File: config.mk
export PLATFORM = ihp-sg13g2
export DESIGN_NAME = chip_link_tx
export DESIGN_NICKNAME = d
export VERILOG_FILES = /design/src/rtl/noc_link_pkg.sv /design/src/rtl/link_fifo.sv /design/src/rtl/chip_link_tx.sv
export SDC_FILE = /design/constraint.sdc
export NUM_CORES = 1
export LEC_CHECK = 0
export BUFFER_PORTS_ARGS = -buffer_cell sg13g2_buf_2
export CAP_MARGIN = 20
export CORE_MARGIN = 18
export CORE_UTILIZATION = 55
export DETAILED_ROUTE_END_ITERATION = 10
export HOLD_SLACK_MARGIN = 0.1
export PLACE_DENSITY = 0.83
export SLEW_MARGIN = 20
export SYNTH_ARGS = -nofsm -noshare
export SYNTH_HDL_FRONTEND = slang
export SYNTH_SLANG_ARGS = --single-unit
File: constraint.sdc
create_clock -name clk -period 1.7 [get_ports clk]
set_input_delay 0.17 -clock clk [delete_from_list [all_inputs] [get_ports clk]]
set_output_delay 0.17 -clock clk [all_outputs]
set_load 0.005 [all_outputs]
File: src/rtl/noc_link_pkg.sv
// Shared types and helpers for the inter-chip link (tx now, rx later).
package noc_link_pkg;

  typedef enum logic {IDLE, SEND} link_tx_state_t;

  function automatic int calc_phits(input int fw, input int pw);
    return fw / pw;
  endfunction

  function automatic logic even_parity(input logic [63:0] v);
    return ^v;
  endfunction

endpackage

File: src/rtl/link_fifo.sv
// Synchronous FIFO; a push into a full FIFO is accepted only alongside a pop.
module link_fifo #(
  parameter int W = 36,
  parameter int D = 4
) (
  input  logic                   clk,
  input  logic                   rst,
  input  logic                   push_i,
  input  logic [W-1:0]           din_i,
  input  logic                   pop_i,
  output logic [W-1:0]           dout_o,
  output logic [$clog2(D+1)-1:0] count_o,
  output logic                   full_o,
  output logic                   empty_o
);
  localparam int AW = (D > 1) ? $clog2(D) : 1;
  localparam int CW = $clog2(D+1);

  logic [W-1:0]  mem_q [D];
  logic [AW-1:0] wr_q, rd_q;
  logic [CW-1:0] count_q;
  logic          pop_ok, push_ok;

  assign empty_o = (count_q == '0);
  assign full_o  = (count_q == CW'(D));
  assign count_o = count_q;
  assign dout_o  = mem_q[rd_q];
  assign pop_ok  = pop_i && !empty_o;
  assign push_ok = push_i && (!full_o || pop_ok);

  function automatic logic [AW-1:0] ptr_inc(input logic [AW-1:0] p);
    return (p == AW'(D-1)) ? '0 : p + AW'(1);
  endfunction

  always_ff @(posedge clk) begin
    if (push_ok) mem_q[wr_q] <= din_i;
  end

  always_ff @(posedge clk) begin
    if (rst) begin
      wr_q    <= '0;
      rd_q    <= '0;
      count_q <= '0;
    end else begin
      if (push_ok) wr_q <= ptr_inc(wr_q);
      if (pop_ok)  rd_q <= ptr_inc(rd_q);
      case ({push_ok, pop_ok})
        2'b10:   count_q <= count_q + CW'(1);
        2'b01:   count_q <= count_q - CW'(1);
        default: count_q <= count_q;
      endcase
    end
  end
endmodule

File: src/rtl/chip_link_tx.sv
// Inter-chip link transmitter: flit FIFO, phit serializer, far-side credit gate.
// Optional phit parity under macro CHIP_LINK_PARITY_EN.
//   state | meaning
//   IDLE  | nothing on the pins, waiting for a flit and a link credit
//   SEND  | phit idx_q of the current flit is on the pins
module chip_link_tx
  import noc_link_pkg::*;
#(
  parameter int FW        = 36,
  parameter int B         = 4,
  parameter int PW        = 9,
  parameter int LINK_CRED = 4
) (
  input  logic          clk,
  input  logic          rst,
  input  logic [FW-1:0] flit_in,
  input  logic          flit_in_wr,
  output logic          credit_out,
  output logic [PW-1:0] phit_out,
  output logic          phit_out_vld,
  output logic          phit_out_sof,
  output logic          phit_out_par,
  input  logic          link_credit_in,
  output logic          overflow_err,
  output logic          credit_err
);
  localparam int PHITS = calc_phits(FW, PW);
  localparam int IW    = (PHITS > 1) ? $clog2(PHITS) : 1;
  localparam int LCW   = $clog2(LINK_CRED+1);

  link_tx_state_t  state_q;
  logic [IW-1:0]   idx_q;
  logic [FW-1:0]   sreg_q;
  logic [LCW-1:0]  lcred_q;
  logic [PW-1:0]   phit_q;
  logic            vld_q, sof_q, credit_q, ovf_q, cerr_q, par_q;

  logic [FW-1:0]   head;
  logic [$clog2(B+1)-1:0] fifo_count;
  logic            fifo_full, fifo_empty;
  logic            last_phit, launch, advance;
  logic [PW-1:0]   phit_nxt;

  link_fifo #(.W(FW), .D(B)) u_fifo (
    .clk     (clk),
    .rst     (rst),
    .push_i  (flit_in_wr),
    .din_i   (flit_in),
    .pop_i   (launch),
    .dout_o  (head),
    .count_o (fifo_count),
    .full_o  (fifo_full),
    .empty_o (fifo_empty)
  );

  assign last_phit = (idx_q == IW'(PHITS-1));
  assign launch    = !fifo_empty && (lcred_q != '0) && ((state_q == IDLE) || last_phit);
  assign advance   = (state_q == SEND) && !last_phit;
  // sreg_q is pre-shifted so its top slice is always the next phit to emit
  assign phit_nxt  = launch ? head[FW-1 -: PW] : sreg_q[FW-1 -: PW];

  always_ff @(posedge clk) begin
    if (rst) begin
      state_q  <= IDLE;
      idx_q    <= '0;
      sreg_q   <= '0;
      lcred_q  <= LCW'(LINK_CRED);
      phit_q   <= '0;
      vld_q    <= 1'b0;
      sof_q    <= 1'b0;
      credit_q <= 1'b0;
      ovf_q    <= 1'b0;
      cerr_q   <= 1'b0;
      par_q    <= 1'b0;
    end else begin
      credit_q <= launch;
      if (flit_in_wr && fifo_full && !launch) ovf_q <= 1'b1;
      if (link_credit_in && (lcred_q == LCW'(LINK_CRED))) cerr_q <= 1'b1;

      if (launch && !link_credit_in)
        lcred_q <= lcred_q - LCW'(1);
      else if (!launch && link_credit_in && (lcred_q != LCW'(LINK_CRED)))
        lcred_q <= lcred_q + LCW'(1);

      if (launch) begin
        state_q <= SEND;
        idx_q   <= '0;
        sreg_q  <= head << PW;
        phit_q  <= phit_nxt;
        vld_q   <= 1'b1;
        sof_q   <= 1'b1;
      end else if (advance) begin
        idx_q   <= idx_q + IW'(1);
        sreg_q  <= sreg_q << PW;
        phit_q  <= phit_nxt;
        vld_q   <= 1'b1;
        sof_q   <= 1'b0;
      end else begin
        state_q <= IDLE;
        vld_q   <= 1'b0;
        sof_q   <= 1'b0;
      end

`ifdef CHIP_LINK_PARITY_EN
      par_q <= (launch || advance) ? even_parity(64'(phit_nxt)) : 1'b0;
`else
      par_q <= 1'b0;
`endif
    end
  end

  assign credit_out   = credit_q;
  assign phit_out     = phit_q;
  assign phit_out_vld = vld_q;
  assign phit_out_sof = sof_q;
  assign phit_out_par = par_q;
  assign overflow_err = ovf_q;
  assign credit_err   = cerr_q;
endmodule

After elaboration in Yosys (flattened, before gate mapping)
Memory sizes are Yosys's and may differ from the RTL's. A register that Yosys moved wholly into a read port is not among the register bits.
Index checks and enable logic that the tools add are counted.

storage, ports and cells
  flip-flop bits (word level) = 54
  memory bits (writable) = 144
  input bits = 40
  memories = 1

operators by class
  $add $sub $neg = 7
  equality and inequality tests = 9
  multiplexer cells = 19
  bitwise logic cells = 1
  reduce and logical (&&, ||, !) cells = 24

memories
  name          words  bits a word  rd ports  clocked after Yosys merged registers in  write ports  RTL line         RTL
  u_fifo.mem_q  4      36           1         1                                        1            link_fifo.sv:19  logic [W-1:0] mem_q [D];

operators by type and width
  kind                                               number
  2-to-1 mux 36 bit                                  2
  2-to-1 mux 9 bit                                   3
  logical AND 1 bit                                  11
  == test 2 bit (second input constant)              4
  2-to-1 mux 2 bit                                   4
  2-to-1 mux 1 bit                                   7
  adder 2 x 1 -> 2 bit (second input constant)       3
  adder 3 x 1 -> 3 bit (second input constant)       2
  == test 3 bit (second input constant)              2
  2-to-1 mux 3 bit                                   2
  one-hot mux 3 bit (2 select lines)                 1
  nonzero test 2 bit                                 3
  subtractor 3 x 1 -> 3 bit (second input constant)  2
  zero test 1 bit                                    5
  zero test 3 bit                                    1
  inequality test 3 bit (second input constant)      1
  nonzero test 3 bit                                 1
  == test 2 x 1 -> 1 bit (second input constant)     1
  logical OR 1 bit                                   2
  inequality test 2 bit (second input constant)      1
  OR reduction 2 bit                                 1
  NOT 1 bit                                          1

Depth between registers and ports, before layout
Gate-level depths: netlist of the first run.

  word-level depth = 9
  mapped depth = 9

Cells and area by module
From an unflattened synthesis of the first run, not the netlist that was laid out.

unflattened totals
  cell total of the unflattened synthesis = 687
  area, all modules = 17010.0 sq um

modules (own cells, without submodules)
  module        instances  cells an instance  area an instance (sq um)
  link_fifo     1          407                12767.9
  chip_link_tx  1          280                4242.0

Least setup slack after synthesis of the first run
Ideal clock, no wire load.

  path kind = register to register
  start point = register idx_q[0]
  end point = memory u_fifo.mem_q[0][0]
  arrival = 1.080 ns
  required time = 1.578 ns
  path slack = 0.498 ns
  cell stages (with the launch flop) = 9
  buffers on the path = 3
  path through = dfrbpq_1 > nand2_2 > a22oi_1 > buf_4 > o21ai_1 > nor3_2 > buf_8 > buf_16 > mux2_1

on the way
  word-level cells in the longest chain between the ends = 8

ends and longest elaborated chain
  what                                    RTL line            RTL
  from (decl)                             chip_link_tx.sv:32  logic [IW-1:0] idx_q;
  from (signal assigned)                  chip_link_tx.sv:93  idx_q <= idx_q + IW'(1);
  == test 2 bit                           chip_link_tx.sv:56  assign last_phit = (idx_q == IW'(PHITS-1));
  logical OR 1 bit                        chip_link_tx.sv:57  assign launch = !fifo_empty && (lcred_q != '0) && ((state_q == IDLE) || last_phit);
  logical AND 1 bit                       chip_link_tx.sv:57
  logical AND 1 bit                       link_fifo.sv:28     assign pop_ok = pop_i && !empty_o;
  logical OR 1 bit                        link_fifo.sv:29     assign push_ok = push_i && (!full_o || pop_ok);
  logical AND 1 bit                       link_fifo.sv:29
  2-to-1 mux 1 bit                        link_fifo.sv:36     if (push_ok) mem_q[wr_q] <= din_i;
  2-to-1 mux 1 bit (implied by the code)  link_fifo.sv:36
  to (decl)                               link_fifo.sv:19

Every way passes these cells.

Final worst setup path of the first run
  start point = register idx_q[0]
  end point = memory u_fifo.mem_q[0][25]

Same word-level chain as after synthesis.

==> metrics.yaml, run 1 <==
synthesis:
  synthFlopType: "dfrbpq_1"
  ys_seq_area_share_pct: 58.7
  synth_comb_area_leader: "multiplexers"
  synth.area.top_cells: "dfrbpq_1 59%, mux2_1 16%, mux4_1 8.3%, buf_16 3.3%, a22oi_1 2.5%"
  synthSimpleGateAreaFrac_pct: 6.20
  synthCells: 635
  netlist.area_leader.share_pct: 58.7
  synthXorXnorAreaFrac_pct: 0.612
  synth-compound-area-share_pct: 3.78
  muxShareOfSynthArea_pct: 24.3
  ys_warn_count: 1
  synth.distinct_cells: 36
  ys_seq_elements: 199
  synth_area_mm2: 0.0166
  syn_avg_cell_area_um2: 26.2
  synth_top_cell_by_area: "dfrbpq_1"
drt:
  viasPerCell: 5.61
  drt_wl_total_um: 26200
  drt-initial-drc-count: 160
  ant_nets: 0
  vias: 5541
  dr.pass1.iters: 4
  routedWlPerCell_um: 26.5
  drc: 0
timing:
  hold_viol: 0
  rsz0062_at_grt: "no"
  report.final.slew_viol_count: 0
  slew_headroom_pct: 88.8
  finalSetupViolCount: 0
  max_freq_mhz: 679
  min_period_ps: 1470
  skew_ps: 10.4
  tightest_slew_ps: 280
  drv_fanout: 1
  fin_crit_sh_pct: 86.6
  final.setup.tns_ps: 0
setup_path:
  cp_max_fo: 8
  reg2reg_depth: 7
  cp-end-kind: "flop"
  arrival_ps: 1730
  cp.required_ps: 1950
  criticalPathCategory: "reg -> reg"
  crit_path_start_kind: "flop"
hold_path:
  hold_depth: 4
  hold_path.class: "in -> reg"
die:
  die-area_mm2: 0.0440
  initial_core_util_pct: 56.4
  die-height_um: 210
  tapCellCount: 0
  rows: 45
  die_x_um: 210
  io_pins: 55
  coreArea_mm2: 0.0295
pwr:
  ir_drop_v: 0.0129
  leakage_nw: 740
  p_per_area_mw_per_mm2: 768
  power_mw: 15.5
clock_network:
  cts_buffer_depth: 3
  clockRootBuffer: "buf_8"
  cts_tree: "done"
  ctsHoldBuffers: 38
  htreeDepth: 5
  cts_resized: 0
  clkTransAtPathRegs_ps: 30
  cts_setup_buffers: 0
  cts.sinks: 199
  clock_latency_ps: 380
  cts_buffers: 49
placed_design:
  place_area_mm2: 0.0181
  place_congestion: 0.473
  dp_hpwl_um: 18600
  io_buffers: 53
finish:
  drive_gt1_share_pct: 13.4
  finalInstanceArea_mm2: 0.0202
  fillerInstances: 1228
  antennaDiodeCount: 0
  nets: 1023
  final_cell_mix: "199 x dfrbpq_1, 199 x tiehi, 147 x mux2_1"
  syn_to_final_growth_pct: 21.8
status:
  status: "complete, but fails checks"
  violations: "fanout limit"
grt:
  track_usage_pct: 8.03
  grt_pass1_vias: 6069
  antenna_found_initial: 0
  grt_pass1_wl_um: 41200
  grt-ovfl-total: 0
  grt_max_degree: 17
flow_run:
  cap_violations: 0
[stage by stage]
step / std cells / worst slack, ps / utilization, % / hold WS (ps)
global route: 988 / 123 / 68.6 / 111
CTS: 988 / 237 / 68.6 / 106
finish: 988 / 228 / 68.6 / 135
global placement: 894 / 268 / 61.3 / 267
detailed placement: 894 / 249 / 61.3 / 272
floorplan: 833 / 498 / - / 262
[logic make-up (layout without fill, tap and decap cells)]
| kind of cell | after synthesis | after routing |
|---|---|---|
| compound gates | 60 | 60 |
| xor+xnor | 7 | 7 |
| buf+inv | 60 | 215 |
| flops | 199 | 199 |
| mux | 183 | 183 |
| other cells | 2 | 200 |
| simple gates | 124 | 124 |
[per-layer routing]
layer   wire length, um  track usage [%]  part of all wire [%]  vias up
Metal1                -                -                     -     2992
Metal2            14200             20.1                    54     2482
Metal3            11500             12.8                    44       67
Metal4              503                0                   1.9        0
Metal5                0                0                     0        -
[path summary, 6_finish.rpt]
kind                           start                            end  slack (ps)
max reg2reg    idx_q[0]$_SDFFE_PP0P_  u_fifo.mem_q[0][25]$_DFFE_PP_         230
max            idx_q[0]$_SDFFE_PP0P_  u_fifo.mem_q[0][25]$_DFFE_PP_         230
min reg2reg  sreg_q[34]$_SDFFE_PP0P_       phit_out[7]$_SDFFE_PP0P_         280
min                       flit_in_wr    u_fifo.wr_q[0]$_SDFFE_PP0P_         140
[where the power goes]
group	switching, mW	total (mW)	internal (mW)
registers	0.533	8.75	8.21
clock network	1.42	4.23	2.81
logic	0.995	2.55	1.56
total	2.95	15.5	12.6
[worst max-delay path, stage by stage, from the launching register on]
cell and delay, ps:
dfrbpq_1 210, nand2_2 110, a22oi_1 150, o21ai_1 170
nor3_2 130, buf_2 180, buf_2 200, mux2_1 190
[layout make-up]
type | instances | area [um^2] | area share, %
Sequential cell | 199 | 9750 | 48.2
Multi-Input combinational cell | 374 | 5800 | 28.7
Timing Repair Buffer | 150 | 1640 | 8.09
Clock buffer | 49 | 1500 | 7.43
Tie cell | 200 | 1450 | 7.17
Inverter | 9 | 50.8 | 0.251
Clock inverter | 7 | 38.1 | 0.188
[flip-flops by register name (all words and copies together) (netlist names), named ones only]
signal / count
lcred_q: 3
idx_q: 2
u_fifo.mem_q: 144
phit_out_vld: 1
overflow_err: 1
u_fifo.count_o: 3
sreg_q: 27
state_q: 1
u_fifo.wr_q: 2
phit_out: 9
phit_out_sof: 1
u_fifo.rd_q: 2
credit_err: 1
[cells in the mapped netlist (2+ instances only)]
library cell / instances
nand2_1: 58
o21ai_1: 7
buf_2: 13
mux2_1: 147
buf_1: 14
mux4_1: 36
dfrbpq_1: 199
or3_1: 2
nand4_1: 2
a21oi_1: 11
nor3_2: 2
nand3b_1: 2
nor3_1: 5
nand2b_1: 2
or2_1: 2
inv_1: 8
nor2b_1: 9
a22oi_1: 39
nor2_1: 23
buf_8: 7
a221oi_1: 2
nand3_1: 4
xnor2_1: 5
and2_1: 6
buf_4: 5
xor2_1: 2
nor2_2: 3
buf_16: 12
(Power assumes the default switching activity.)
==> run 2, diff against run 1 <==
==> constraint.sdc (replaced) <==
create_clock -name clk -period 1.7 [get_ports clk]
set_input_delay 0.255 -clock clk [delete_from_list [all_inputs] [get_ports clk]]
set_output_delay 0.255 -clock clk [all_outputs]
set_load 0.005 [all_outputs]
==> metrics.yaml, run 2 (synthesized netlist as in run 1, its figures left out) <==
timing:
  finalSetupViolCount: 0
  slew_headroom_pct: 88.7
  max_freq_mhz: 679
  skew_ps: 10.3
  report.final.slew_viol_count: 0
  drv_fanout: 1
  rsz0062_at_grt: "no"
  fin_crit_sh_pct: 86.6
  tightest_slew_ps: 283
  final.setup.tns_ps: 0
  hold_viol: 0
  finalWorstSetupSlack_ps: 228
  min_period_ps: 1470
drt:
  viasPerCell: 5.62
  drt_wl_total_um: 26300
  drt-initial-drc-count: 192
  vias: 5550
  wl_metal2_um: 14400
  drc: 0
  routed-wl-metal3_um: 11600
  ant_nets: 0
  dr_wl_metal4_um: 337
  routedWlPerCell_um: 26.7
  dr.pass1.iters: 4
finish:
  seqCellArea_mm2: 0.00975
  final_cell_mix: "199 x dfrbpq_1, 199 x tiehi, 147 x mux2_1"
  syn_to_final_growth_pct: 21.7
  top_register: "u_fifo.mem_q"
  antennaDiodeCount: 0
  largest_reg_flops: 144
  fillerInstances: 1233
  finalInstanceArea_mm2: 0.0202
  drive_gt1_share_pct: 13.4
  nets: 1022
  multi_input_area_mm2: 0.00580
clock_network:
  cts_tree: "done"
  cts_buffers: 49
  cts_resized: 0
  htreeDepth: 5
  cts.sinks: 199
  clock_latency_ps: 380
  clkTransAtPathRegs_ps: 30
  clockRootBuffer: "buf_8"
  cts_buffer_depth: 3
setup_path:
  startpoint: "idx_q[0]$_SDFFE_PP0P_"
  cp_max_fo: 8
  rrSetupSlack_ps: 230
  arrival_ps: 1730
  path_cells: "nand2_2 > a22oi_1 > o21ai_1 > nor3_2 > buf_2 > buf_2 > mux2_1"
  cp_slowest_cell: "dfrbpq_1"
  reg2reg_to: "u_fifo.mem_q[0][25]$_DFFE_PP_"
  cp.required_ps: 1950
  crit_end: "u_fifo.mem_q[0][25]$_DFFE_PP_"
  reg2reg_depth: 7
  r2r_start: "idx_q[0]$_SDFFE_PP0P_"
  cp_slowest_stage_delay_ps: 210
  cpMostUsedCell: "buf_2"
  criticalPathCategory: "reg -> reg"
  crit_path_start_kind: "flop"
  cp-end-kind: "flop"
grt:
  grt_pass1_wl_um: 41200
  grt-ovfl-total: 0
  track_usage_pct: 8.04
  grt_max_degree: 17
  antenna_found_initial: 0
  grt_pass1_vias: 6034
placed_design:
  place_ws_ps: 249
  io_buffers: 53
  place_area_mm2: 0.0181
  dp_hpwl_um: 18600
  place_congestion: 0.473
die:
  die-height_um: 210
  initial_core_util_pct: 56.4
  tapCellCount: 0
  coreArea_mm2: 0.0295
  io_pins: 55
  rows: 45
  die_x_um: 210
  die-area_mm2: 0.0440
pwr:
  switching_share_pct: 19.1
  cellInternalPower_mw: 12.6
  leakage_nw: 740
  seq_power_share_pct: 56.3
  power_mw: 15.5
  pwr-share-clk_pct: 27.2
  ir_drop_v: 0.0129
  p_per_area_mw_per_mm2: 769
  p_switching_mw: 2.96
  comb_power_share_pct: 16.5
flow_run:
  cap_violations: 0
status:
  violations: "fanout limit"
  status: "complete, but fails checks"
hold_path:
  hold_path.class: "in -> reg"
[run 2: what timing repair did]
action | in CTS | in global routing
setup buffers | 0 | 0
hold endpoints to repair | 108 | 18
hold buffers | 32 | 5
[run 2: cell type report]
type	count	share of cell area (%)
inverters	9	0.251
clock inverters	7	0.188
clock buffers	49	7.44
repair buffers	149	8.02
tie cells	200	7.18
flip-flops and latches	199	48.2
multi-input cells	374	28.7
[run 2: per-layer routing]
| layer | track usage (%) | share of wire [%] | up-vias |
|---|---|---|---|
| Metal4 | 0 | 1.3 | 0 |
| Metal2 | 20.2 | 55 | 2497 |
| Metal3 | 12.8 | 44 | 62 |
| Metal1 | - | - | 2991 |
| Metal5 | 0 | 0 | - |
[run 2: power by group through the flow]
stage | Clock (mW) | Sequential (mW) | Combinational, mW
2_1_floorplan | 0 | 8.56 | 2.13
3_3_place_gp | 0 | 8.77 | 2.41
3_5_place_dp | 0 | 8.81 | 2.46
4_1_cts | 4.26 | 8.76 | 2.54
5_1_grt | 4.47 | 8.86 | 2.76
6_report | 4.23 | 8.75 | 2.56
[run 2: worst max-delay path: cells and delay by family, from the launching register on]
| kind | cells | cell delay (ps) |
|---|---|---|
| flip-flops | 1 | 210 |
| buffers and inverters | 2 | 380 |
| AND/OR/NAND/NOR | 2 | 230 |
| multiplexers | 1 | 190 |
| AO/OA/AOI/OAI | 2 | 320 |
[run 2: through the flow]
step	hold slack (ps)	util, %	instances
floorplan	262	-	833
global placement	267	61.3	894
detailed placement	272	61.3	894
CTS	100	68.3	982
global route	192	68.6	987
finish	184	68.6	987
[run 2: worst min path at each step]
stage,startpoint,to,slack [ps],depth (start not counted)
4_1_cts,flit_in[6],u_fifo.mem_q[3][6]$_DFFE_PP_,100,2
2_1_floorplan,sreg_q[27]$_SDFFE_PP0P_,phit_out[0]$_SDFFE_PP0P_,260,2
5_1_grt,link_credit_in,lcred_q[0]$_SDFFE_PP0P_,190,3
3_5_place_dp,sreg_q[34]$_SDFFE_PP0P_,phit_out[7]$_SDFFE_PP0P_,270,2
6_report,link_credit_in,lcred_q[0]$_SDFFE_PP0P_,180,3
3_3_place_gp,sreg_q[34]$_SDFFE_PP0P_,phit_out[7]$_SDFFE_PP0P_,270,2
==> run 3, diff against run 2 <==
--- a/config.mk
+++ b/config.mk
@@ -12,6 +12,7 @@
 export DETAILED_ROUTE_END_ITERATION = 10
 export HOLD_SLACK_MARGIN = 0.1
 export PLACE_DENSITY = 0.83
+export RECOVER_POWER = 25
 export SLEW_MARGIN = 20
 export SYNTH_ARGS = -nofsm -noshare
 export SYNTH_HDL_FRONTEND = slang
==> metrics.yaml, run 3 (synthesized netlist as in run 1, its figures left out) <==
status:
  status: "complete, but fails checks"
  violations: "fanout limit"
finish:
  antennaDiodeCount: 0
  nets: 1022
  final_cell_mix: "199 x dfrbpq_1, 199 x tiehi, 147 x mux2_1"
  syn_to_final_growth_pct: 21.4
  drive_gt1_share_pct: 11.2
  layoutNonFillerInstCount: 987
  top_register: "u_fifo.mem_q"
  largest_reg_flops: 144
  finalInstanceArea_mm2: 0.0202
pwr:
  ir_drop_v: 0.0144
  p_switching_mw: 2.96
  leakage_nw: 739
  seq_power_share_pct: 56.4
  pwr-share-clk_pct: 27.3
  power_mw: 15.5
  cellInternalPower_mw: 12.6
  p_per_area_mw_per_mm2: 770
  switching_share_pct: 19.1
  comb_power_share_pct: 16.4
die:
  coreArea_mm2: 0.0295
  initial_core_util_pct: 56.4
  die_x_um: 210
  io_pins: 55
  tapCellCount: 0
  die-height_um: 210
  rows: 45
  die-area_mm2: 0.0440
setup_path:
  cp_slowest_stage_delay_ps: 210
  rrSetupSlack_ps: 170
  cp_slowest_cell: "dfrbpq_1"
  cp.required_ps: 1960
  path_cells: "nand2_1 > a22oi_1 > o21ai_1 > nor2_1 > buf_4 > buf_1 > mux2_1"
  crit_path_start_kind: "flop"
  cp-end-kind: "flop"
  cp_top_family: "buffers and inverters"
  cp_max_fo: 7
  path_buf_inv: 2
  criticalPathCategory: "reg -> reg"
  arrival_ps: 1790
placed_design:
  place_area_mm2: 0.0181
  place_congestion: 0.473
  dp.cells: 894
  dp_hpwl_um: 18600
  io_buffers: 53
clock_network:
  clockRootBuffer: "buf_8"
  clock_latency_ps: 380
  clkTransAtPathRegs_ps: 30
  htreeDepth: 5
  cts.sinks: 199
  cts_buffers: 49
  cts_tree: "done"
  cts_resized: 0
  cts_buffer_depth: 3
grt:
  grt_pass1_wl_um: 41200
  antenna_found_initial: 0
  grt_pass1_vias: 6034
  grt-ovfl-total: 0
  track_usage_pct: 8.04
  grt_max_degree: 17
drt:
  viasPerCell: 5.61
  dr.pass1.iters: 4
  drt-initial-drc-count: 175
  vias: 5539
  drc: 0
  routedWlPerCell_um: 26.6
  drt_wl_total_um: 26200
  ant_nets: 0
timing:
  skew_ps: 10.5
  report.final.slew_viol_count: 0
  finalSetupViolCount: 0
  max_freq_mhz: 653
  drv_fanout: 1
  fin_crit_sh_pct: 90.1
  hold_slack_ps: 185
  final.setup.tns_ps: 0
  hold_viol: 0
  slew_headroom_pct: 84.7
  min_period_ps: 1530
  rsz0062_at_grt: "no"
  tightest_slew_ps: 382
hold_path:
  hold_path.class: "in -> reg"
flow_run:
  cap_violations: 0
run 3: power groups by stage:
stage / sequential [mW] / clock [mW] / combinational (mW)
after detailed placement: 8.81 / 0 / 2.46
final: 8.75 / 4.23 / 2.54
after global placement: 8.77 / 0 / 2.41
after CTS: 8.76 / 4.26 / 2.54
after floorplan: 8.56 / 0 / 2.13
after global routing: 8.86 / 4.47 / 2.74
run 3: layout make-up:
class,instances,area [um^2]
Inverter,9,50.8
Sequential cell,199,9750
Clock buffer,49,1500
Timing Repair Buffer,149,1590
Clock inverter,7,38.1
Fill cell,1247,9310
Tie cell,200,1450
Multi-Input combinational cell,374,5780
run 3: per-layer routing:
metal	vias up	global-route usage (%)	wire length (um)
Metal4	0	0	422
Metal1	2990	-	-
Metal5	-	0	0
Metal2	2484	20.2	14300
Metal3	65	12.8	11500
run 3: path summary, 6_finish.rpt:
kind                                         startpoint                             to  depth (start not counted)
worst max-delay path              idx_q[0]$_SDFFE_PP0P_  u_fifo.mem_q[3][34]$_DFFE_PP_                          7
worst max register to register    idx_q[0]$_SDFFE_PP0P_  u_fifo.mem_q[3][34]$_DFFE_PP_                          7
worst min register to register  sreg_q[34]$_SDFFE_PP0P_       phit_out[7]$_SDFFE_PP0P_                          2
worst min-delay path                     link_credit_in        lcred_q[0]$_SDFFE_PP0P_                          3
run 3: worst min-delay path, delay by kind of cell:
kind,cells,cell delay [ps]
buffers and inverters,1,100
multiplexers,1,110
AO/OA/AOI/OAI,1,50
run 3: what timing repair did:
item | in CTS | in global routing
endpoints found under the hold margin | 108 | 18
hold buffers | 32 | 5
setup buffers | 0 | 0
run 3: stage by stage:
| step | util [%] | setup WS [ps] |
|---|---|---|
| final | 68.4 | 168 |
| after global routing | 68.4 | 66.7 |
| after CTS | 68.3 | 237 |
| after detailed placement | 61.3 | 249 |
| after global placement | 61.3 | 268 |
| after floorplan | - | 498 |
